This design was run with a modified .lib file in place of the original IHP SG13G2 PDK's. Gate delays, capacitances and power were changed (see the excerpt below), so these are not the results of the original IHP SG13G2. The PDK's .lef, .gds and wire RC files are unchanged.

<file path="src/rtl/mmff_pkg.sv">
// rtl/mmff_pkg.sv - mode encodings and popcount helper for the multi-mode flip-flop bank
package mmff_pkg;

    localparam logic [1:0] MODE_JK = 2'b00;
    localparam logic [1:0] MODE_D  = 2'b01;
    localparam logic [1:0] MODE_T  = 2'b10;
    localparam logic [1:0] MODE_SR = 2'b11;

    // Widest bank the popcount helper covers; callers zero-extend into it
    localparam int POP_MAX_W = 64;

    function automatic int unsigned popcount(input logic [POP_MAX_W-1:0] v);
        int unsigned n;
        n = 0;
        for (int i = 0; i < POP_MAX_W; i++) begin
            n = n + 32'(v[i]);
        end
        return n;
    endfunction

endpackage

</file>
<file path="src/rtl/mmff_cell.sv">
// rtl/mmff_cell.sv - one flip-flop channel with JK/D/T/SR next-state logic and sticky SR-illegal flag
module mmff_cell
    import mmff_pkg::*;
(
    input  logic       clk,
    input  logic       rst,
    input  logic       en,
    input  logic       clr,
    input  logic [1:0] mode,
    input  logic       j,
    input  logic       k,
    output logic       q_next,
    output logic       q,
    output logic       sr_err
);

    logic sr_hit;

    // Next-state value the channel takes on an enabled edge; sr_hit flags S=R=1 in SR mode
    always_comb begin
        q_next = q;
        sr_hit = 1'b0;
        case (mode)
            MODE_JK: begin
                case ({j, k})
                    2'b01:   q_next = 1'b0;
                    2'b10:   q_next = 1'b1;
                    2'b11:   q_next = ~q;
                    default: q_next = q;
                endcase
            end
            MODE_D: q_next = j;
            MODE_T: q_next = j ? ~q : q;
            default: begin
                case ({j, k})
                    2'b10:   q_next = 1'b1;
                    2'b01:   q_next = 1'b0;
                    2'b11: begin
                        q_next = q;
                        sr_hit = 1'b1;
                    end
                    default: q_next = q;
                endcase
            end
        endcase
    end

    // State and sticky error register: clear beats enable, enable beats hold
    always_ff @(posedge clk or posedge rst) begin
        if (rst) begin
            q      <= 1'b0;
            sr_err <= 1'b0;
        end else if (clr) begin
            q      <= 1'b0;
            sr_err <= 1'b0;
        end else if (en) begin
            q <= q_next;
            if (sr_hit) begin
                sr_err <= 1'b1;
            end
        end
    end

endmodule

</file>
<file path="src/rtl/multi_mode_ff_bank.sv">
// rtl/multi_mode_ff_bank.sv - WIDTH-channel multi-mode flip-flop bank; MMFF_TOGGLE_CNT_EN adds a saturating toggle counter
module multi_mode_ff_bank
    import mmff_pkg::*;
#(
    parameter int WIDTH = 8,
    parameter int CNT_W = 16
) (
    input  logic             clk,
    input  logic             rst,
    input  logic             en,
    input  logic             clr,
    input  logic [1:0]       mode,
    input  logic [WIDTH-1:0] j,
    input  logic [WIDTH-1:0] k,
    output logic [WIDTH-1:0] q,
    output logic [WIDTH-1:0] qb,
    output logic [WIDTH-1:0] sr_err,
    output logic [CNT_W-1:0] tog_cnt
);

    logic [WIDTH-1:0] q_next;

    for (genvar i = 0; i < WIDTH; i++) begin : g_cell
        mmff_cell u_cell (
            .clk    (clk),
            .rst    (rst),
            .en     (en),
            .clr    (clr),
            .mode   (mode),
            .j      (j[i]),
            .k      (k[i]),
            .q_next (q_next[i]),
            .q      (q[i]),
            .sr_err (sr_err[i])
        );
    end

    // qb is derived from q so the two can never disagree
    assign qb = ~q;

`ifdef MMFF_TOGGLE_CNT_EN
    localparam int PC_W  = $clog2(WIDTH + 1);
    localparam int SUM_W = ((CNT_W > PC_W) ? CNT_W : PC_W) + 1;

    logic [POP_MAX_W-1:0] diff_wide;
    logic [PC_W-1:0]      flips;
    logic [SUM_W-1:0]     sum;
    logic [SUM_W-1:0]     sat_max;
    logic [CNT_W-1:0]     cnt;

    // Bits that change on this edge, summed into the counter with headroom to detect overflow
    always_comb begin
        diff_wide = POP_MAX_W'(q_next ^ q);
        flips     = PC_W'(popcount(diff_wide));
        sum       = SUM_W'(cnt) + SUM_W'(flips);
        sat_max   = SUM_W'({CNT_W{1'b1}});
    end

    // Toggle counter: saturates at all-ones instead of wrapping
    always_ff @(posedge clk or posedge rst) begin
        if (rst) begin
            cnt <= '0;
        end else if (clr) begin
            cnt <= '0;
        end else if (en) begin
            cnt <= (sum > sat_max) ? {CNT_W{1'b1}} : CNT_W'(sum);
        end
    end

    assign tog_cnt = cnt;
`else
    logic unused_q_next;

    assign unused_q_next = ^q_next;
    assign tog_cnt       = '0;
`endif

endmodule

</file>
<file path="config.mk">
export PLATFORM = ihp-sg13g2
export DESIGN_NAME = multi_mode_ff_bank
export DESIGN_NICKNAME = d
export VERILOG_FILES = /design/src/rtl/mmff_pkg.sv /design/src/rtl/mmff_cell.sv /design/src/rtl/multi_mode_ff_bank.sv
export SDC_FILE = /design/constraint.sdc
export NUM_CORES = 1
export LEC_CHECK = 0
export ABC_AREA = 1
export BUFFER_PORTS_ARGS = -buffer_cell sg13g2_buf_4
export CAP_MARGIN = 10
export CORE_MARGIN = 22
export CORE_UTILIZATION = 50
export DETAILED_ROUTE_END_ITERATION = 12
export LIB_FILES = /design/modified/sg13g2_stdcell_typ_1p20V_25C.lib
export PLACE_DENSITY = 0.85
export SYNTH_ARGS = -nofsm -noshare
export SYNTH_HDL_FRONTEND = slang
export SYNTH_SLANG_ARGS = --single-unit
</file>
<file path="constraint.sdc">
create_clock -name clk -period 0.8 [get_ports clk]
set_input_delay 0.08 -clock clk [delete_from_list [all_inputs] [get_ports clk]]
set_output_delay 0.08 -clock clk [all_outputs]
set_load 0.1 [all_outputs]
</file>
<file path="ihp-sg13g2_excerpts/config.mk">
# Excerpt of ihp-sg13g2/config.mk
# A value set with ?= is a default, which the design's own settings replace.
export DONT_USE_CELLS += \
sg13g2_lgcp_1 \
sg13g2_sighold \
sg13g2_slgcp_1 \
sg13g2_dfrbp_2
export IO_PLACER_V ?= Metal2
export IO_PLACER_H ?= Metal3
export CORE_MARGIN ?= 17.5
export PLACE_DENSITY ?= 0.65
export MIN_ROUTING_LAYER    ?= Metal2
export MAX_ROUTING_LAYER    ?= Metal5
</file>
<file path="ihp-sg13g2_excerpts/tech.lef">
# Excerpt of ihp-sg13g2/lef/sg13g2_tech.lef
LAYER Metal2
  TYPE ROUTING ;
  DIRECTION VERTICAL ;
  PITCH 0.48 ;
  WIDTH 0.20 ;
END Metal2
LAYER Metal3
  TYPE ROUTING ;
  DIRECTION HORIZONTAL ;
  PITCH 0.42 ;
  WIDTH 0.20 ;
END Metal3
LAYER Metal4
  TYPE ROUTING ;
  DIRECTION VERTICAL ;
  PITCH 0.48 ;
  WIDTH 0.20 ;
END Metal4
LAYER Metal5
  TYPE ROUTING ;
  DIRECTION HORIZONTAL ;
  PITCH 0.42 ;
  WIDTH 0.20 ;
END Metal5
# Excerpt of ihp-sg13g2/lef/sg13g2_stdcell.lef
SITE CoreSite
  CLASS CORE ;
  SIZE 0.48 BY 3.78 ;
END CoreSite
</file>
<file path="ihp-sg13g2_excerpts/setRC.tcl">
# Excerpt of ihp-sg13g2/setRC.tcl
# Resistance in kohm and capacitance in pF, per um of wire. Final timing uses extracted values instead.
set_layer_rc -layer Metal2 -resistance 2.53519E-03 -capacitance 1.69121E-04
set_layer_rc -layer Metal3 -resistance 1.54329E-03 -capacitance 1.82832E-04
set_layer_rc -layer Metal4 -resistance 6.31424E-04 -capacitance 1.66454E-04
set_layer_rc -layer Metal5 -resistance 6.84051E-04 -capacitance 8.57431E-05
set_wire_rc -signal -resistance 2.07259E-03 -capacitance 1.73072E-04
set_wire_rc -clock -resistance 2.48603E-03 -capacitance 1.44812E-04
</file>
<file path="ihp-sg13g2_excerpts/modified/cells.lib">
/* modified .lib: these are not the original PDK's values */
/* An excerpt, not the whole library; the values are the modified ones that the flow read. It holds,
   for a selection of cell families, the type with the most instances after synthesis. Some cells of
   the worst setup path after synthesis are included. Some of that path's arcs have their delay
   table, with only the index points near the path's slews and loads. The other tables are samples,
   cut to their first index points. Other cells, attributes and tables are omitted. */
/* /design/modified/sg13g2_stdcell_typ_1p20V_25C.lib (modified) */
library (sg13g2_stdcell_typ_1p20V_25C) {
  delay_model : table_lookup;
  capacitive_load_unit (1,pf);
  leakage_power_unit : "1pW";
  time_unit : "1ns";
  voltage_unit : "1V";
  nom_voltage : 1.2;
  power_lut_template (POWER_7x7ds1) {
    variable_1 : input_transition_time;
    variable_2 : total_output_net_capacitance;
  }
  lu_table_template (TIMING_DELAY_7x7ds1) {
    variable_1 : input_net_transition;
    variable_2 : total_output_net_capacitance;
  }
  power_lut_template (passive_POWER_7x1ds1) {
    variable_1 : input_transition_time;
  }
  cell (sg13g2_a21oi_1) {
    area : 9.072;
    cell_leakage_power : 87.0025;
    pin (Y) {
      direction : "output";
      function : "!((A1*A2)+B1)";
      timing () {
        related_pin : "A1";
        timing_sense : negative_unate;
        timing_type : combinational;
        cell_rise (TIMING_DELAY_7x7ds1) {
          index_1 ("0.0186, 0.0966, 0.174");
          index_2 ("0.001, 0.0234, 0.039");
          values ( \
            "0.0436265, 0.166194, 0.249924", \
            "0.0675625, 0.196381, 0.280506", \
            "0.080665, 0.22176, 0.306956" \
          );
        }
      }
    }
    pin (A1) {
      direction : "input";
      capacitance : 0.00229058;
      rise_capacitance : 0.0022693;
      fall_capacitance : 0.00231186;
    }
    pin (A2) {
      direction : "input";
      capacitance : 0.00231761;
      rise_capacitance : 0.00235282;
      fall_capacitance : 0.0022824;
    }
    pin (B1) {
      direction : "input";
      capacitance : 0.0021875;
      rise_capacitance : 0.00224109;
      fall_capacitance : 0.00213392;
    }
  }
  cell (sg13g2_buf_1) {
    area : 7.2576;
    cell_leakage_power : 89.3568;
    pin (X) {
      direction : "output";
      function : "A";
      timing () {
        related_pin : "A";
        timing_sense : positive_unate;
        timing_type : combinational;
        cell_rise (TIMING_DELAY_7x7ds1) {
          index_1 ("0.0186, 0.0966, 0.174");
          index_2 ("0.001, 0.0234, 0.039");
          values ( \
            "0.0352876, 0.0818736, 0.112813", \
            "0.0589118, 0.105952, 0.136941", \
            "0.0736895, 0.121253, 0.152184" \
          );
        }
      }
      internal_power () {
        related_pin : "A";
        rise_power (POWER_7x7ds1) {
          index_1 ("0.0186, 0.0966, 0.174");
          index_2 ("0.001, 0.0234");
          values ( \
            "0.0089145, 0.0095541", \
            "0.00849116, 0.00901541", \
            "0.00855042, 0.00893501" \
          );
        }
      }
    }
    pin (A) {
      direction : "input";
      capacitance : 0.00217285;
      rise_capacitance : 0.00220102;
      fall_capacitance : 0.00214469;
    }
  }
  cell (sg13g2_dfrbpq_1) {
    area : 48.9888;
    cell_leakage_power : 791.3;
    pin (Q) {
      direction : "output";
      function : "IQ";
      timing () {
        related_pin : "CLK";
        timing_sense : non_unate;
        timing_type : rising_edge;
        cell_fall (TIMING_DELAY_7x7ds1) {
          index_1 ("0.0186, 0.0966, 0.174");
          index_2 ("0.001, 0.0234, 0.039");
          values ( \
            "0.120342, 0.163112, 0.19011", \
            "0.149677, 0.192545, 0.21965", \
            "0.169398, 0.212243, 0.239319" \
          );
        }
      }
    }
    pin (CLK) {
      direction : "input";
      capacitance : 0.00224344;
      rise_capacitance : 0.00240517;
      fall_capacitance : 0.00205475;
      internal_power () {
        rise_power (passive_POWER_7x1ds1) {
          index_1 ("0.0186, 0.0966");
          values ( \
            "0.0119305, 0.0115133" \
          );
        }
      }
    }
    pin (D) {
      direction : "input";
      capacitance : 0.00114989;
      rise_capacitance : 0.00114172;
      fall_capacitance : 0.00115807;
    }
    pin (RESET_B) {
      direction : "input";
      capacitance : 0.00412019;
      rise_capacitance : 0.00412824;
      fall_capacitance : 0.00411349;
    }
    ff (IQ,IQN) {
      clear : "RESET_B'";
      clocked_on : "CLK";
      next_state : "D";
    }
  }
  cell (sg13g2_inv_1) {
    area : 5.4432;
    cell_leakage_power : 63.6332;
    pin (Y) {
      direction : "output";
      function : "!(A)";
      timing () {
        related_pin : "A";
        timing_sense : negative_unate;
        timing_type : combinational;
        cell_rise (TIMING_DELAY_7x7ds1) {
          index_1 ("0.0186, 0.0966, 0.174");
          index_2 ("0.0648, 0.108");
          values ( \
            "0.13168, 0.210477", \
            "0.161008, 0.239876", \
            "0.188729, 0.267864" \
          );
        }
      }
    }
    pin (A) {
      direction : "input";
      capacitance : 0.00232263;
      rise_capacitance : 0.00236455;
      fall_capacitance : 0.00228073;
    }
  }
  cell (sg13g2_nand2_1) {
    area : 7.2576;
    cell_leakage_power : 100.745;
    pin (Y) {
      direction : "output";
      function : "!(A*B)";
      timing () {
        related_pin : "A";
        timing_sense : negative_unate;
        timing_type : combinational;
        cell_rise (TIMING_DELAY_7x7ds1) {
          index_1 ("0.0186, 0.0966");
          index_2 ("0.001, 0.0234, 0.039");
          values ( \
            "0.01772, 0.067751, 0.101475", \
            "0.0340904, 0.10102, 0.135947" \
          );
        }
      }
      timing () {
        related_pin : "B";
        timing_sense : negative_unate;
        timing_type : combinational;
        cell_fall (TIMING_DELAY_7x7ds1) {
          index_1 ("0.0186, 0.0966, 0.174");
          index_2 ("0.001, 0.0234");
          values ( \
            "0.0273475, 0.0999765", \
            "0.0465616, 0.128747", \
            "0.0576975, 0.15316" \
          );
        }
      }
      internal_power () {
        related_pin : "B";
        rise_power (POWER_7x7ds1) {
          index_1 ("0.0186, 0.0966, 0.174");
          index_2 ("0.001, 0.0234");
          values ( \
            "0.00322249, 0.00346623", \
            "0.00297048, 0.00324134", \
            "0.00316267, 0.00313947" \
          );
        }
      }
    }
    pin (A) {
      direction : "input";
      capacitance : 0.00253962;
      rise_capacitance : 0.00257632;
      fall_capacitance : 0.00250291;
    }
    pin (B) {
      direction : "input";
      capacitance : 0.00262075;
      rise_capacitance : 0.00272451;
      fall_capacitance : 0.00251698;
    }
  }
  cell (sg13g2_nand3_1) {
    area : 9.072;
    pin (Y) {
      direction : "output";
      function : "!(A*B*C)";
      timing () {
        related_pin : "A";
        timing_sense : negative_unate;
        timing_type : combinational;
        cell_fall (TIMING_DELAY_7x7ds1) {
          index_1 ("0.0186, 0.0966");
          index_2 ("0.001, 0.0234");
          values ( \
            "0.0342651, 0.14059", \
            "0.0541481, 0.169323" \
          );
        }
      }
    }
    pin (A) {
      direction : "input";
      capacitance : 0.0025342;
      rise_capacitance : 0.00256585;
      fall_capacitance : 0.00250254;
    }
    pin (B) {
      direction : "input";
      capacitance : 0.00264835;
      rise_capacitance : 0.00274112;
      fall_capacitance : 0.00255558;
    }
    pin (C) {
      direction : "input";
      capacitance : 0.00262167;
      rise_capacitance : 0.00272822;
      fall_capacitance : 0.00251512;
    }
  }
  cell (sg13g2_nor2_1) {
    area : 7.2576;
    cell_leakage_power : 92.0451;
    pin (Y) {
      direction : "output";
      function : "!(A+B)";
      timing () {
        related_pin : "B";
        timing_sense : negative_unate;
        timing_type : combinational;
        cell_rise (TIMING_DELAY_7x7ds1) {
          index_1 ("0.0186, 0.0966, 0.174");
          index_2 ("0.001, 0.0234");
          values ( \
            "0.0287094, 0.135986", \
            "0.0472378, 0.164582", \
            "0.0572461, 0.191524" \
          );
        }
      }
    }
    pin (A) {
      direction : "input";
      capacitance : 0.00252376;
      rise_capacitance : 0.00250011;
      fall_capacitance : 0.00254742;
    }
    pin (B) {
      direction : "input";
      capacitance : 0.00242282;
      rise_capacitance : 0.002484;
      fall_capacitance : 0.00236163;
    }
  }
  cell (sg13g2_nor3_1) {
    area : 9.072;
    pin (Y) {
      direction : "output";
      function : "!(A+B+C)";
      timing () {
        related_pin : "B";
        timing_sense : negative_unate;
        timing_type : combinational;
        cell_fall (TIMING_DELAY_7x7ds1) {
          index_1 ("0.174, 0.3294");
          index_2 ("0.001, 0.0234, 0.039");
          values ( \
            "0.0578227, 0.128551, 0.162522", \
            "0.0749047, 0.171606, 0.214964" \
          );
        }
      }
    }
    pin (A) {
      direction : "input";
      capacitance : 0.00249911;
      rise_capacitance : 0.00246521;
      fall_capacitance : 0.00253301;
    }
    pin (B) {
      direction : "input";
      capacitance : 0.00250848;
      rise_capacitance : 0.0025005;
      fall_capacitance : 0.00251646;
    }
    pin (C) {
      direction : "input";
      capacitance : 0.00240597;
      rise_capacitance : 0.00247023;
      fall_capacitance : 0.00234171;
    }
  }
  cell (sg13g2_o21ai_1) {
    area : 9.072;
    cell_leakage_power : 148.169;
    pin (Y) {
      direction : "output";
      function : "!((A1+A2)*B1)";
      timing () {
        related_pin : "A1";
        timing_sense : negative_unate;
        timing_type : combinational;
        cell_rise (TIMING_DELAY_7x7ds1) {
          index_1 ("0.0186, 0.0966");
          index_2 ("0.001, 0.0234");
          values ( \
            "0.0534732, 0.178902", \
            "0.0762786, 0.204826" \
          );
        }
      }
    }
    pin (A1) {
      direction : "input";
      capacitance : 0.00310183;
      rise_capacitance : 0.00318705;
      fall_capacitance : 0.00301661;
    }
    pin (A2) {
      direction : "input";
      capacitance : 0.00307335;
      rise_capacitance : 0.00324534;
      fall_capacitance : 0.00290137;
    }
    pin (B1) {
      direction : "input";
      capacitance : 0.00295286;
      rise_capacitance : 0.00303565;
      fall_capacitance : 0.00287007;
    }
  }
  cell (sg13g2_tielo) {
    area : 7.2576;
    cell_leakage_power : 68.8391;
    pin (L_LO) {
      direction : "output";
      function : "0";
    }
  }
  cell (sg13g2_xnor2_1) {
    area : 14.5152;
    cell_leakage_power : 163.604;
    pin (Y) {
      direction : "output";
      function : "!(A^B)";
      timing () {
        related_pin : "A";
        timing_sense : non_unate;
        timing_type : combinational;
        cell_rise (TIMING_DELAY_7x7ds1) {
          index_1 ("0.0186, 0.0966, 0.174");
          index_2 ("0.001, 0.0234, 0.039");
          values ( \
            "0.0359014, 0.123034, 0.182389", \
            "0.0540789, 0.144265, 0.20386", \
            "0.0653712, 0.162602, 0.222712" \
          );
        }
      }
    }
    pin (A) {
      direction : "input";
      capacitance : 0.00460987;
      rise_capacitance : 0.00463708;
      fall_capacitance : 0.00458265;
    }
    pin (B) {
      direction : "input";
      capacitance : 0.00417241;
      rise_capacitance : 0.00418988;
      fall_capacitance : 0.00415495;
    }
  }
}
</file>
The following results are with the modified .lib, not the original.
Use of the excerpt's cells after synthesis --
Cells by type:
- nand2_1 | number 51, total area 370.1 µm²
- inv_1 | number 37, total area 201.4 µm²
- buf_1 | number 33, total area 239.5 µm²
- nor2_1 | number 21, total area 152.4 µm²
- nand3_1 | number 17, total area 154.2 µm²
- dfrbpq_1 | number 16, total area 783.8 µm²
- a21oi_1 | number 14, total area 127.0 µm²
- o21ai_1 | number 14, total area 127.0 µm²
- nor3_1 | number 6, total area 54.4 µm²
- xnor2_1 | number 1, total area 14.5 µm²
- tielo | number 1, total area 7.3 µm²
- types not in the excerpt (9) | number 17, total area 186.9 µm²
- all cells | number 228, total area 2418.6 µm²

Worst setup path after synthesis, arc by arc --
Ideal clock, no wire load.
Start of the path: kind register to register, launch clock arrival 0.0000 ns
Arc by arc:
- dfrbpq_1 | timing arc CLK to Q, transitions rise to fall, slew at the input 0.0000 ns, fanout 4, output load 0.0100 pF, cell delay 0.1304 ns, arrival at the output 0.1304 ns
- inv_1 | timing arc A to Y, transitions fall to rise, slew at the input 0.0313 ns, fanout 2, output load 0.1025 pF, cell delay 0.2052 ns, arrival at the output 0.3357 ns
- nor3_1 | timing arc B to Y, transitions rise to fall, slew at the input 0.2762 ns, fanout 1, output load 0.0024 pF, cell delay 0.0744 ns, arrival at the output 0.4101 ns
- nor2_1 | timing arc B to Y, transitions fall to rise, slew at the input 0.0520 ns, fanout 1, output load 0.0027 pF, cell delay 0.0452 ns, arrival at the output 0.4553 ns
- nand2_1 | timing arc B to Y, transitions rise to fall, slew at the input 0.0388 ns, fanout 1, output load 0.0025 pF, cell delay 0.0374 ns, arrival at the output 0.4927 ns
- nand2_1 | timing arc A to Y, transitions fall to rise, slew at the input 0.0262 ns, fanout 1, output load 0.0026 pF, cell delay 0.0229 ns, arrival at the output 0.5156 ns
- nand3_1 | timing arc A to Y, transitions rise to fall, slew at the input 0.0199 ns, fanout 1, output load 0.0025 pF, cell delay 0.0417 ns, arrival at the output 0.5574 ns
- nand2_1 | timing arc A to Y, transitions fall to rise, slew at the input 0.0364 ns, fanout 1, output load 0.0011 pF, cell delay 0.0218 ns, arrival at the output 0.5792 ns
End of the path: data arrival time 0.5792 ns, required time 0.7111 ns, setup slack 0.1320 ns

The following results are with the modified .lib, not the original.
==> flow_summary.json <==
{
  "antenna_found_initial": 0,
  "yosysSeqAreaShare": 0.3241,
  "rows": 18,
  "finalHoldViolCount": 0,
  "peakVddDrop_mv": 6.138,
  "track_usage": 0.06029,
  "num_vias": 1323,
  "wl_per_cell_microns": 19.97,
  "worstSetupPathType": "reg -> reg",
  "synth.distinct_cells": 20,
  "cts_setup_buffers": 0,
  "clk-insertion-delay-late_ps": 120,
  "worstMarginPinSlew_ps": 129.5,
  "path_clk_slew_ps": 30,
  "cpLargestDelayFamily": "simple AND/OR/NAND/NOR gates",
  "period_minus_slack_ps": 509.6,
  "grt_pass1_vias": 1362,
  "tns_ps": 0,
  "tap-cell-count": 0,
  "first_pass_iters": 4,
  "max_freq_mhz": 1962,
  "place_congestion": 0.5001,
  "cts.hold.buffers_added": 0,
  "gr-total-overflow": 0,
  "wl_mm": 5.292,
  "crit_slowest_cell": "dfrbpq_1",
  "slew_headroom": 0.9483,
  "synth.largest_area_cell": "dfrbpq_1",
  "synth_top_area_frac": 0.3241,
  "die-width_microns": 113.6,
  "cts_buffers": 5,
  "fin_skew_ps": 0,
  "hpwl_mm": 4.523,
  "p_leak_nw": 134.9,
  "diodes": 0,
  "cap_violations": 0,
  "path_buf_inv": 1,
  "drv_fanout": 0,
  "layout.area.seq_sq_um": 783.8,
  "drt_iter0_markers": 47,
  "r2r_slack_ps": 290,
  "hp-class": "in -> reg",
  "slew_violations": 0,
  "min_period_over_period": 0.6370,
  "viasPerCell": 4.992,
  "ctsHtreeMaxLevel": 2,
  "fillCellCount": 288,
  "io_buffers": 45,
  "layout_common_cells": "51 x nand2_1, 45 x buf_4, 37 x inv_1, 21 x nor2_1, 17 x nand3_1",
  "rsz0062_at_grt": "false",
  "ant_nets": 0,
  "crit_fanout": 4,
  "crit_top_cell": "nand2_1",
  "grt_pass1_wl_mm": 8.438,
  "die_y_microns": 113.6,
  "cp_slowest_stage_delay_ps": 170,
  "root_buffer": "buf_2",
  "synthCells": 228,
  "synth_seq_cells": 16,
  "ys_warn_count": 1,
  "ioPinCount": 62,
  "netlist_area_sq_um": 2419,
  "cp.required_ps": 830,
  "status": "finished clean",
  "critPathArrivalTime_ps": 540,
  "area_growth_pct": 24.01,
  "die-area_sq_um": 12890,
  "cts_tree": "built",
  "cts_resized": 0,
  "drive_gt1_frac": 0.2075,
  "nNetsFinal": 289,
  "path_cells": "inv_1, nor3_1, nor2_1, nand2_1, nand2_1, nand3_1, nand2_1",
  "syn_area_per_cell_sq_um": 10.61,
  "clock_path_buffers": 2,
  "final_common_cell": "nand2_1",
  "grt_max_degree": 9,
  "multiInputGateArea_sq_um": 1141,
  "startpoint_type": "flop",
  "synth_area_leaders": "dfrbpq_1 32%, nand2_1 15%, buf_1 9.9%, inv_1 8.3%, nand3_1 6.4%",
  "powerDensity_nw_per_um2": 855.7,
  "setup_viol_count_final": 0,
  "start_util": 0.5143,
  "power.total_mw": 2.566,
  "coreArea_sq_um": 4703,
  "clock_sinks": 16,
  "crit_path_end_kind": "flop",
  "drc_errors": 0
}
==> worst register-to-register path, stage delays in order, from the launching register on <==
cell and delay, ps:
dfrbpq_1 170, inv_1 30, nor3_1 80, nor2_1 40
nand2_1 30, nand2_1 30, nand3_1 30, nand2_1 30
==> through the flow <==
stage / utilization / worst slack [ps] / instance area, sq um / hold slack (ps) / cells
2_1_floorplan: - / 132.0 / 2527 / 167.7 / 243
3_3_place_gp: 0.6281 / 196.5 / 2954 / 215.3 / 260
3_5_place_dp: 0.6281 / 187.2 / 2954 / 215.3 / 260
4_1_cts: 0.6377 / 286.5 / 2999 / 95.57 / 265
5_1_grt: 0.6377 / 220.7 / 2999 / 105.1 / 265
6_report: 0.6377 / 290.4 / 2999 / 103.4 / 265
==> per-layer routing <==
| metal | global-route usage | routed length [microns] |
|---|---|---|
| Metal5 | 0 | 6 |
| Metal4 | 0 | 93 |
| Metal3 | 0.08837 | 2230 |
| Metal2 | 0.1628 | 2962 |
==> flip-flops by register name, indices dropped and copies added, names as in the netlist <==
name	cells
g_cell.u_cell.q	8
g_cell.u_cell.sr_err	8
==> cells in the mapped netlist <==
library cell   n
inv_2          1
tielo          1
buf_1         33
a21oi_1       14
nor2_2         3
o21ai_1       14
dfrbpq_1      16
inv_1         37
nand2_2        1
a21o_1         1
nor2_1        21
buf_4          1
nand3_1       17
nand2b_1       4
nor2b_1        4
buf_8          1
xnor2_1        1
nor3_1         6
nand3b_1       1
nand2_1       51
==> area by class of cell <==
class | count | area share
sequential | 16 | 0.2613
inverter | 38 | 0.06957
multi-input combinational | 138 | 0.3805
clock buffer | 5 | 0.01512
timing repair buffer | 52 | 0.2347
tie | 16 | 0.03872
==> final timing paths <==
| check | from | endpoint | depth (start not counted) |
|---|---|---|---|
| max | g_cell[2].u_cell.q$_DFFE_PP0P_ | g_cell[2].u_cell.q$_DFFE_PP0P_ | 7 |
| min | k[7] | g_cell[7].u_cell.sr_err$_DFFE_PP0P_ | 3 |
| max reg2reg | g_cell[2].u_cell.q$_DFFE_PP0P_ | g_cell[2].u_cell.q$_DFFE_PP0P_ | 7 |
| min reg2reg | g_cell[4].u_cell.sr_err$_DFFE_PP0P_ | g_cell[4].u_cell.sr_err$_DFFE_PP0P_ | 2 |
| max in group asynchronous | rst | g_cell[0].u_cell.sr_err$_DFFE_PP0P_ | 3 |
| min in group asynchronous | rst | g_cell[6].u_cell.sr_err$_DFFE_PP0P_ | 2 |
==> report_power, final <==
part / internal [mW] / switching, mW
Sequential: 1.24 / 0.0252
Combinational: 0.331 / 0.638
Clock: 0.192 / 0.142
Total: 1.76 / 0.805
==> kinds of logic (layout without fill, tap and decap cells) <==
family          count (synthesis)  in the layout  synth area share
simple gates                  108            108            0.3556
buf+inv                        73             95            0.2011
compound gates                 29             29            0.1103
flops                          16             16            0.3241
other cells                     1             16          0.003001
xor+xnor                        1              1          0.006002
Note: power is estimated with default switching activity, not from simulation.
